--- config.mk ---
export PLATFORM = ihp-sg13g2
export DESIGN_NAME = soc_mem_reader
export DESIGN_NICKNAME = d
export VERILOG_FILES = /design/src/rtl/soc_mem_reader_pkg.sv /design/src/rtl/soc_mem_reader_fifo.sv /design/src/rtl/soc_mem_reader.sv
export SDC_FILE = /design/constraint.sdc
export NUM_CORES = 1
export LEC_CHECK = 0
export CAP_MARGIN = 20
export CORE_MARGIN = 20
export CORE_UTILIZATION = 46
export DETAILED_ROUTE_END_ITERATION = 8
export DONT_BUFFER_PORTS = 1
export GPL_TIMING_DRIVEN = 0
export MAX_ROUTING_LAYER = Metal4
export PLACE_DENSITY_LB_ADDON = 0.1
export REMOVE_ABC_BUFFERS = 1
export SLEW_MARGIN = 20
export SYNTH_ARGS = -nofsm -noshare
export SYNTH_HDL_FRONTEND = slang
export SYNTH_SLANG_ARGS = --single-unit
--- constraint.sdc ---
create_clock -name clk -period 3.8 [get_ports clk]
set_input_delay 0.19 -clock clk [delete_from_list [all_inputs] [get_ports clk]]
set_output_delay 0.19 -clock clk [all_outputs]
set_load 0.01 [all_outputs]
--- src/rtl/soc_mem_reader_pkg.sv ---
// Shared constants and FSM state type for the on-chip memory read master.
package soc_mem_reader_pkg;
  localparam int ADDR_W    = 12;
  localparam int DATA_W    = 32;
  localparam int MEM_WORDS = 2560;
  localparam int COUNT_W   = 13;

  typedef enum logic [1:0] {
    IDLE  = 2'd0,
    RUN   = 2'd1,
    DRAIN = 2'd2
  } state_t;
endpackage

--- src/rtl/soc_mem_reader_fifo.sv ---
// Small show-ahead FIFO: the head entry is visible on rd_data whenever not empty.
module soc_mem_reader_fifo #(
  parameter int WIDTH = 34,
  parameter int DEPTH = 4,
  localparam int PTR_W = $clog2(DEPTH)
) (
  input  logic             clk,
  input  logic             reset_n,
  input  logic             flush,
  input  logic             push,
  input  logic             pop,
  input  logic [WIDTH-1:0] wr_data,
  output logic [WIDTH-1:0] rd_data,
  output logic             empty,
  output logic [PTR_W:0]   count
);
  logic [WIDTH-1:0] mem_reg [DEPTH];
  logic [PTR_W-1:0] wr_ptr_reg;
  logic [PTR_W-1:0] rd_ptr_reg;
  logic [PTR_W:0]   count_reg;
  logic             do_pop;

  assign do_pop  = pop && (count_reg != '0);
  assign empty   = (count_reg == '0);
  assign count   = count_reg;
  assign rd_data = mem_reg[rd_ptr_reg];

  // Storage is not reset; validity is tracked by count_reg alone.
  always_ff @(posedge clk) begin
    if (push) mem_reg[wr_ptr_reg] <= wr_data;
  end

  always_ff @(posedge clk) begin
    if (!reset_n || flush) begin
      wr_ptr_reg <= '0;
      rd_ptr_reg <= '0;
      count_reg  <= '0;
    end else begin
      if (push)   wr_ptr_reg <= wr_ptr_reg + 1'b1;
      if (do_pop) rd_ptr_reg <= rd_ptr_reg + 1'b1;
      case ({push, do_pop})
        2'b10:   count_reg <= count_reg + 1'b1;
        2'b01:   count_reg <= count_reg - 1'b1;
        default: count_reg <= count_reg;
      endcase
    end
  end
endmodule

--- src/rtl/soc_mem_reader.sv ---
// Avalon-MM read master streaming a block of on-chip memory words as one
// Avalon-ST packet, with credit-limited issue into a small output FIFO.
module soc_mem_reader #(
  parameter int ADDR_W     = soc_mem_reader_pkg::ADDR_W,
  parameter int DATA_W     = soc_mem_reader_pkg::DATA_W,
  parameter int MEM_WORDS  = soc_mem_reader_pkg::MEM_WORDS,
  parameter int FIFO_DEPTH = 4
) (
  input  logic              clk,
  input  logic              reset_n,
  input  logic              start,
  input  logic              abort,
  input  logic [ADDR_W-1:0] base_addr,
  input  logic [12:0]       word_count,
  output logic              busy,
  output logic              done,
  output logic [ADDR_W-1:0] mem_address,
  output logic              mem_chipselect,
  output logic              mem_clken,
  output logic              mem_write,
  output logic [3:0]        mem_byteenable,
  input  logic [DATA_W-1:0] mem_readdata,
  output logic [DATA_W-1:0] st_data,
  output logic              st_valid,
  input  logic              st_ready,
  output logic              st_sop,
  output logic              st_eop
);
  import soc_mem_reader_pkg::*;

  localparam int PTR_W = $clog2(FIFO_DEPTH);
  localparam int OCC_W = PTR_W + 2;

  state_t              state_reg, state_next;
  logic [ADDR_W-1:0]   addr_reg, addr_next;
  logic [COUNT_W-1:0]  issue_left_reg, count_reg, push_idx_reg;
  logic                inflight_reg, done_reg;
  logic                issue, credit_ok, accept, zero_start, eop_pop, pop;
  logic [PTR_W:0]      fifo_count;
  logic                fifo_empty;
  logic [OCC_W-1:0]    occupancy;
  logic [DATA_W+1:0]   fifo_in, fifo_head;

  // Words buffered plus the one possibly in flight must never exceed the FIFO.
  assign occupancy  = OCC_W'(fifo_count) + OCC_W'(inflight_reg);
  assign credit_ok  = occupancy < OCC_W'(FIFO_DEPTH);
  assign accept     = (state_reg == IDLE) && start && !abort && (word_count != '0);
  assign zero_start = (state_reg == IDLE) && start && !abort && (word_count == '0);
  assign pop        = st_valid && st_ready;
  assign eop_pop    = pop && st_eop;
  assign addr_next  = (addr_reg == ADDR_W'(MEM_WORDS - 1)) ? '0 : addr_reg + 1'b1;

  always_ff @(posedge clk) begin
    if (!reset_n) state_reg <= IDLE;
    else          state_reg <= state_next;
  end

  always_comb begin
    state_next = state_reg;
    case (state_reg)
      IDLE:  if (accept) state_next = RUN;
      RUN: begin
        if (abort)                             state_next = IDLE;
        else if (issue && issue_left_reg == 1) state_next = DRAIN;
      end
      DRAIN: begin
        if (abort)        state_next = IDLE;
        else if (eop_pop) state_next = IDLE;
      end
      default: state_next = IDLE;
    endcase
  end

  always_comb begin
    busy  = (state_reg != IDLE);
    issue = (state_reg == RUN) && credit_ok;
  end

  always_ff @(posedge clk) begin
    if (!reset_n) begin
      addr_reg       <= '0;
      issue_left_reg <= '0;
      count_reg      <= '0;
      push_idx_reg   <= '0;
      inflight_reg   <= 1'b0;
      done_reg       <= 1'b0;
    end else begin
      inflight_reg <= issue && !abort;
      done_reg     <= zero_start || ((state_reg == DRAIN) && !abort && eop_pop);
      if (accept) begin
        addr_reg       <= base_addr;
        issue_left_reg <= word_count;
        count_reg      <= word_count;
        push_idx_reg   <= '0;
      end else begin
        if (issue) begin
          addr_reg       <= addr_next;
          issue_left_reg <= issue_left_reg - 1'b1;
        end
        if (inflight_reg) push_idx_reg <= push_idx_reg + 1'b1;
      end
    end
  end

  // Packet position is tagged on push so the stream side needs no counters.
  assign fifo_in = {mem_readdata,
                    (push_idx_reg == '0),
                    (push_idx_reg == count_reg - 1'b1)};

  soc_mem_reader_fifo #(
    .WIDTH (DATA_W + 2),
    .DEPTH (FIFO_DEPTH)
  ) u_fifo (
    .clk     (clk),
    .reset_n (reset_n),
    .flush   (abort && busy),
    .push    (inflight_reg),
    .pop     (pop),
    .wr_data (fifo_in),
    .rd_data (fifo_head),
    .empty   (fifo_empty),
    .count   (fifo_count)
  );

  assign st_valid       = !fifo_empty;
  assign st_data        = fifo_head[DATA_W+1:2];
  assign st_sop         = st_valid && fifo_head[1];
  assign st_eop         = st_valid && fifo_head[0];
  assign done           = done_reg;
  assign mem_address    = addr_reg;
  assign mem_chipselect = issue;
  assign mem_clken      = 1'b1;
  assign mem_write      = 1'b0;
  assign mem_byteenable = 4'hF;
endmodule

# After elaboration in Yosys (flattened, before gate mapping)
# Memory sizes are Yosys's and may differ from the RTL's. A register that Yosys moved wholly into a read port is not among the register bits.
# Index checks and enable logic that the tools add are counted.
[word_totals]
reg_bits = 62
latch_bits = 0
ramBits = 136
rom_bits = 0
in_bits = 62
out_inout_bits = 56
elab_cells = 79
n_memories = 1
[mem_list]
columns = ["memory", "words", "width", "rd", "rd_clocked_by_memory_dff", "wr", "line_no", "rtl"]
rows = [
  ["u_fifo.mem_reg", 4, 34, 1, 1, 1, "soc_mem_reader_fifo.sv:17", "logic [WIDTH-1:0] mem_reg [DEPTH];"],
]
[classes]
add_sub_neg = 9
mul = 0
div_mod_pow = 0
magnitude_cmp = 1
eq_ne = 10
shifts = 0
muxes = 16
n_bitwise = 1
reduce_logical = 31
[op_table]
columns = ["op", "count"]
rows = [
  ["2-to-1 mux 12 bit", 3],
  ["logical NOT 13 bit", 2],
  ["2-to-1 mux 13 bit", 2],
  ["subtractor 13 x 1 -> 13 bit, second input constant", 2],
  ["logical AND 1 bit", 15],
  ["2-to-1 mux 2 bit", 7],
  ["adder 13 x 1 -> 13 bit, second input constant", 1],
  ["equality test 13 x 1 -> 1 bit, second input constant", 1],
  ["equality test 13 bit", 1],
  ["nonzero test 13 bit", 1],
  ["adder 12 x 1 -> 12 bit, second input constant", 1],
  ["equality test 12 bit, second input constant", 1],
  ["!= test 3 bit, second input constant", 2],
  ["case mux 2 bit (3 select lines)", 1],
  ["case mux 3 bit (2 select lines)", 1],
  ["nonzero test 2 bit", 3],
  ["adder 2 x 1 -> 2 bit, second input constant", 2],
  ["adder 3 x 1 -> 4 bit", 1],
  ["equality test 2 x 1 -> 1 bit, second input constant", 2],
  ["equality test 2 bit, second input constant", 2],
  ["< comparator 4 x 3 -> 1 bit, second input constant", 1],
  ["adder 3 x 1 -> 3 bit, second input constant", 1],
  ["logical NOT 1 bit", 3],
  ["logical NOT 3 bit", 1],
  ["other kinds (9)", 11],
]

# Depth between registers and ports, before layout
# Gate-level depths: netlist (run 1).
[depth]
depth_word = 7
ltp_mapped = 10
mapped_depth_nobuf = 7

# Modules after synthesis
# From an unflattened synthesis (run 1), not the netlist that was laid out.
[unflattened]
hier_cells = 782
hier_area_um2 = 18132.7
[modules_own_cells]
columns = ["module", "n_inst", "cells_each", "area_each_um2", "seq_area_each_um2"]
rows = [
  ["soc_mem_reader_fifo", 1, 387, 12063.9, 7103.4],
  ["soc_mem_reader", 1, 395, 6068.8, 2694.4],
]

# Worst setup path after synthesis (run 1)
# OpenSTA, ideal clock, no wires.
[synth_path]
path_kind = "reg2reg"
startpoint = "reg count_reg[0]"
endpoint = "mem u_fifo.mem_reg[3][0]"
setup_ns = 0.129
arrival_time_ns = 1.204
required_ns = 3.671
setup_slack_ns = 2.467
path_stages_with_launch = 8
n_path_buf = 1
synth_period_minus_slack_ns = 1.333
cell_sequence = "dfrbpq_1 -> buf_16 -> nor4_2 -> a21oi_2 -> or4_1 -> a221oi_1 -> nand4_1 -> o21ai_1"
[synth_via]
elab_chain_cells = 2
[synth_rtl]
columns = ["element", "line_no", "rtl"]
rows = [
  ["from (decl)", "soc_mem_reader.sv:36", "logic [COUNT_W-1:0] issue_left_reg, count_reg, push_idx_reg;"],
  ["from (signal assigned)", "soc_mem_reader.sv:93", "count_reg <= word_count;"],
  ["subtractor 13 x 1 -> 13 bit", "soc_mem_reader.sv:108", "(push_idx_reg == count_reg - 1'b1)};"],
  ["equality test 13 bit", "soc_mem_reader.sv:108", ""],
  ["to (decl)", "soc_mem_reader_fifo.sv:17", ""],
]
# Every way passes these cells.

==> results of run 1 <==
tightest hold or removal path, cell delays in order:
cell and delay, ns:
nand2_1 0.04, a21oi_1 0.07, nor4_1 0.05
through the flow:
step	worst slack, ns	std cells	total power, uW	instance area, um2
after global placement	0.627	942	3720	18500
final	1.50	1115	5630	21400
after global routing	1.36	1115	5830	21400
after detailed placement	1.77	999	3720	18900
after CTS	1.46	1115	5680	21400
after floorplan	1.74	942	3610	18500
timing repair:
action / CTS / global route
setup buffers: 0 / 0
hold endpoints to repair: 166 / 0
gates resized for setup: 0 / 0
hold buffers: 59 / 0
worst max path at each step:
stage / slack, ns / startpoint / cells past startpoint / end
2_1_floorplan: 1.74 / state_reg[0] / 5 / push_idx_reg[0]
6_report: 1.50 / flip-flop / 4 / st_data[30]
3_3_place_gp: 0.63 / state_reg[0] / 5 / push_idx_reg[10]
4_1_cts: 1.46 / flip-flop / 4 / st_data[30]
5_1_grt: 1.36 / flip-flop / 4 / st_data[30]
3_5_place_dp: 1.77 / inflight_reg / 11 / mem_address[10]
power breakdown:
part	total [uW]	internal, uW	switching (uW)
Sequential	3190	3100	81.2
Clock	1900	1260	643
Combinational	547	308	239
kinds of logic (layout without fill, tap and decap cells):
logic type             after synthesis  after routing  synth area share (%)
multiplexers                       167            167                  20.9
AO/OA/AOI/OAI                       75             75                  4.22
buffers and inverters               95            193                  4.62
other                                2            206                0.0819
AND/OR/NAND/NOR                    239            239                  12.0
XOR/XNOR                            35             35                  2.87
flip-flops                         200            200                  55.3
cell usage in the layout, fill, tap and decap left out, types with 2 or more instances in the layout:
master,count
tiehi,205
dfrbpq_1,200
mux2_1,133
nor2_1,62
dlygate4sd3_1,59
nand2_1,57
buf_1,57
mux4_1,34
buf_8,33
a21oi_1,32
inv_1,28
o21ai_1,26
xnor2_1,21
nor3_1,19
nor2b_1,17
and2_1,16
buf_16,16
nand3_1,15
xor2_1,14
nor4_1,11
nand4_1,11
a221oi_1,8
a22oi_1,6
or2_1,5
nor4_2,5
and4_1,5
nand3b_1,5
nand2b_1,3
or4_1,3
a21o_1,2
cell type report:
cell class | instances | area [um2] | share of cell area, %
Sequential cell | 200 | 9800 | 45.7
Multi-Input combinational cell | 516 | 7100 | 33.1
Clock buffer | 49 | 1500 | 7.02
Tie cell | 206 | 1500 | 6.98
Timing Repair Buffer | 116 | 1380 | 6.43
Inverter | 20 | 109 | 0.508
Clock inverter | 8 | 43.5 | 0.203
layer usage:
metal | track usage (%) | wire length, um | vias to the layer above
Metal3 | 12.3 | 14100 | 65
Metal4 | 0.0472 | 343 | 0
Metal1 | - | - | 3455
Metal5 | - | 0 | -
Metal2 | 18.9 | 17100 | 2896
==> reports/metrics.cfg, run 1 <==
[status]
outcome=finished with violations
failed_checks=fanout limit

[sta]
min_period_ns=2.30
rsz0062_at_grt=no
setup_viol=0
worst_pin_slew_ns=0.453
finalHoldViolations=0
slew_violations=0
relSlewSlack_pct=81.9
tns_ns=0
drv_fanout=1
min_period_over_period_pct=60.4
fmax_mhz=436
holdWs_ns=0.0211
clock_skew_ns=0.00789

[floorplan]
core_area_um2=37800
io_pins=118
fp.dieW_um=236
taps=0
rows=51
die_area_um2=55800
initial_utilization_pct=47.0
fp.dieH_um=236

[routing]
dr.pass1.iters=4
drc_errors=0
routedWlPerCell_um=28.3
num_vias=6416
dr.first_iter.drc_count=225
vias_per_cell=5.75
wl_um=31600
drtAntennaViolNets=0

[min_path]
min_from=st_ready
hold_path_end=u_fifo.count[2]
whs_path_depth=3
hold_path.class=in -> reg

[clock_tree]
clk_pin_slew_ns=0.03
cts_num_sinks=200
clk_latency_ns=0.37
clk_path_buf_depth=3
cts_max_level=5
cts_buffers=49
clock-root-buffer=buf_8
cts_tree=built

[global_routing]
globalRouteOverflowTotal=0
grt_pass1_wl_um=49200
grt_max_degree=17
grt_use_total_pct=10.6
first_global_vias=7050
antenna_found_initial=0

[power]
power.density_nw_per_um2=263
irDropWorstVdd_mv=3.49
p_leak_uw=1.16

[synthesis]
syn-instance-count=813
synth_area_um2=17700
ys_top_cells_by_count=200 x dfrbpq_1, 133 x mux2_1, 62 x nor2_1, 57 x nand2_1, 52 x buf_1
avgSynthCellArea_um2=21.8
ys_ff_latch=200
ys_seq_area_share_pct=55.3
synthFlopType=dfrbpq_1
synth.distinct_cells=38
synthTopCellsByArea=dfrbpq_1 55%, mux2_1 14%, mux4_1 7.3%
synth_top_area_share_pct=55.3
synth_most_common_cell=dfrbpq_1
yosysTopAreaCell=dfrbpq_1
ys_warn_count=1

[final_layout]
area_delta_synth_final_pct=20.8
final.fill_count=1953
fin_util_pct=56.7
antennaDiodeCount=0
nNetsFinal=1171
drive_gt1_share_pct=5.20
largest_register_ff_count=136

[worst_setup_path]
endpoint_kind=output pin
worst-setup-path-type=reg -> out
regToRegStartpoint=inflight_reg
rrSetupSlack_ns=1.79
worstPathArrival_ns=2.11
cp_max_fo=8
crit_path_start_kind=flip-flop
r2r-end=mem_address[3]
cp_slowest_cell=buf_1
cpPeakStageDelay_ns=0.46
rr_worst_depth=12
cpLargestDelayFamily=buffers and inverters
critPathMostFrequentCell=buf_1
worst_ep_required_time_ns=3.61
cp_cell_sequence=buf_1 > buf_1 > buf_1 > mux4_1
cp.buffers_inverters=3

[placement]
place_hpwl_um=22900
gp_congestion=0.642
port_buffers=0

[job]
cap_violations=0

No activity file was read; power rests on OpenSTA's default activity.
==> inputs of run 2 (changes only) <==
Settings changed: ABC_AREA set to 1.
Clock period 3.8 ns to 2.3 ns, I/O delays scaled along.
==> reports/metrics.cfg, run 2 <==
[global_routing]
antenna_found_initial=0
globalRouteOverflowTotal=0
grt_max_degree=17
grt_use_total_pct=11.7
grt_pass1_wl_um=54600
first_global_vias=8432

[synthesis]
synth_area_um2=17700
ys_seq_area_share_pct=55.5
ys_ff_latch=200
synthFlopType=dfrbpq_1
synth_most_common_cell=nand2_1
synth_top_area_share_pct=55.5
syn-instance-count=1147
synth.distinct_cells=32
yosysTopAreaCell=dfrbpq_1
avgSynthCellArea_um2=15.4
ys_top_cells_by_count=213 x nand2_1, 200 x dfrbpq_1, 166 x a21oi_1, 124 x nor2_1, 99 x o21ai_1
synthTopCellsByArea=dfrbpq_1 55%, nand2_1 8.8%, a21oi_1 8.5%
ys_warn_count=1

[worst_setup_path]
worst_ep_required_time_ns=2.18
endpoint_kind=output pin
crit_path_start_kind=flip-flop
worstPathArrival_ns=2.01
cp_max_fo=8
rrSetupSlack_ns=0.25
worst-setup-path-type=reg -> out

[min_path]
hold_path.class=in -> reg

[sta]
relSlewSlack_pct=83.6
clock_skew_ns=0.00772
min_period_ns=2.12
finalHoldViolations=0
rsz0062_at_grt=yes
drv_fanout=1
fin_ws_ns=0.180
setup_viol=0
min_period_over_period_pct=92.2
worst_pin_slew_ns=0.412
slew_violations=0
fmax_mhz=472

[job]
cap_violations=0

[final_layout]
most-common-layout-cells=213 x nand2_1, 205 x tiehi, 200 x dfrbpq_1
stdcell_count=1496
area_delta_synth_final_pct=23.7
largest_register_ff_count=136
drive_gt1_share_pct=4.95
final_cell_area_um2=21800
nNetsFinal=1552
final.fill_count=2071
layout_commonest_cell=nand2_1
antennaDiodeCount=0

[clock_tree]
clk_path_buf_depth=3
cts_tree=built
clk_pin_slew_ns=0.03
cts_max_level=5
cts_num_sinks=200
cts_setup_buffers=0
cts_buffers=49
clock-root-buffer=buf_8
clk_latency_ns=0.38

[power]
irDropWorstVdd_mv=8.73
p_leak_uw=1.11
switching_share_pct=23.5
pwr-share-clk_pct=31.2
power.density_nw_per_um2=459
p_sw_uw=2360
internal-power_uw=7670
sequentialPowerShare_pct=51.6
combPwrFrac_pct=17.2

[placement]
place_ws_ns=0.121
gp_congestion=0.684
placed_area_um2=19300
port_buffers=0
dp_cells=1376
place_hpwl_um=26300

[floorplan]
fp.dieH_um=236
taps=0
initial_utilization_pct=46.9
die_area_um2=55700
fp.dieW_um=236
core_area_um2=37700
io_pins=118
rows=51

[routing]
vias_per_cell=5.51
wl_um=35300
drc_errors=0
highest_layer=Metal4
drtAntennaViolNets=0
num_vias=8250
metal3_wirelength_um=16200
dr.first_iter.drc_count=327
routedWlPerCell_um=23.6
wl_metal2_um=18400
routed-wl-metal4_um=709
dr.pass1.iters=5

[status]
outcome=finished with violations
failed_checks=fanout limit

==> run 2: changes by cell type after synthesis, sizes merged, moves of 13 or more <==
cell   before  now
and2       16    3
nor2       63  133
nand2      57  218
a21oi      33  166
inv        20   93
mux2      133    0
a22oi       6   39
mux4       34    0
o21ai      26   99
nand3      15   33
==> run 2: final timing paths <==
| path | from | endpoint | cells after the start |
|---|---|---|---|
| hold reg to reg | u_fifo.mem_reg[0][33] | u_fifo.mem_reg[0][33] | 2 |
| setup / recovery | flip-flop | st_eop | 8 |
| setup reg to reg | state_reg[1] | issue_left_reg[4] | 13 |
| hold / removal | word_count[4] | done | 4 |
==> run 2: cells by family after synthesis <==
group                     count (synthesis)  share of synthesized area, %
AOI/OAI and AO/OA                       308                          16.3
xor gates and xnor gates                 19                          1.56
buffers and inverters                   165                          6.07
DFF                                     200                          55.5
other                                     2                        0.0822
and+or+nand+nor                         453                          20.5
==> run 2: area by class of cell <==
type	count	area [um2]	area share, %
flip-flops and latches	200	9800	44.9
multi-input cells	780	6780	31.0
repair buffers	160	1720	7.87
clock buffers	49	1500	6.89
tie cells	206	1500	6.84
inverters	93	510	2.33
clock inverters	8	43.5	0.199
==> run 2: power groups by stage <==
stage	logic [uW]	clock network, uW	registers [uW]
6_report	1730	3130	5180
3_5_place_dp	1680	0	5210
4_1_cts	1750	3180	5180
2_1_floorplan	1100	0	5240
5_1_grt	1960	3330	5200
3_3_place_gp	1540	0	5330
==> run 2: through the flow <==
| stage | TNS, ns | total power, uW | hold slack [ns] | util, % |
|---|---|---|---|---|
| 6_report | 0 | 10000 | 0.0236 | 58.0 |
| 5_1_grt | -0.0165 | 10500 | 0.0197 | 58.0 |
| 4_1_cts | 0 | 10100 | 0.0155 | 58.0 |
| 3_5_place_dp | 0 | 6890 | 0.177 | 51.2 |
| 3_3_place_gp | -105.31 | 6870 | 0.179 | 49.3 |
| 2_1_floorplan | -0.0541 | 6340 | 0.174 | - |
==> run 2: repair_timing <==
item / in CTS / in global routing
gates resized for setup: 0 / 2
setup endpoints to repair: 0 / 6
hold buffers: 61 / 0
hold endpoints to repair: 170 / 0
==> run 2: per-layer routing <==
layer / vias up / track usage [%]
Metal1: 4441 / -
Metal2: 3691 / 20.7
Metal3: 118 / 13.7
Metal4: 0 / 0
Metal5: - / -
==> run 2: worst max-delay path: stages, from the launching register on <==
cell,delay (ns)
dfrbpq_1,0.16
buf_1,0.15
buf_1,0.22
inv_1,0.12
buf_1,0.24
buf_2,0.21
o21ai_1,0.07
o21ai_1,0.25
and2_1,0.18
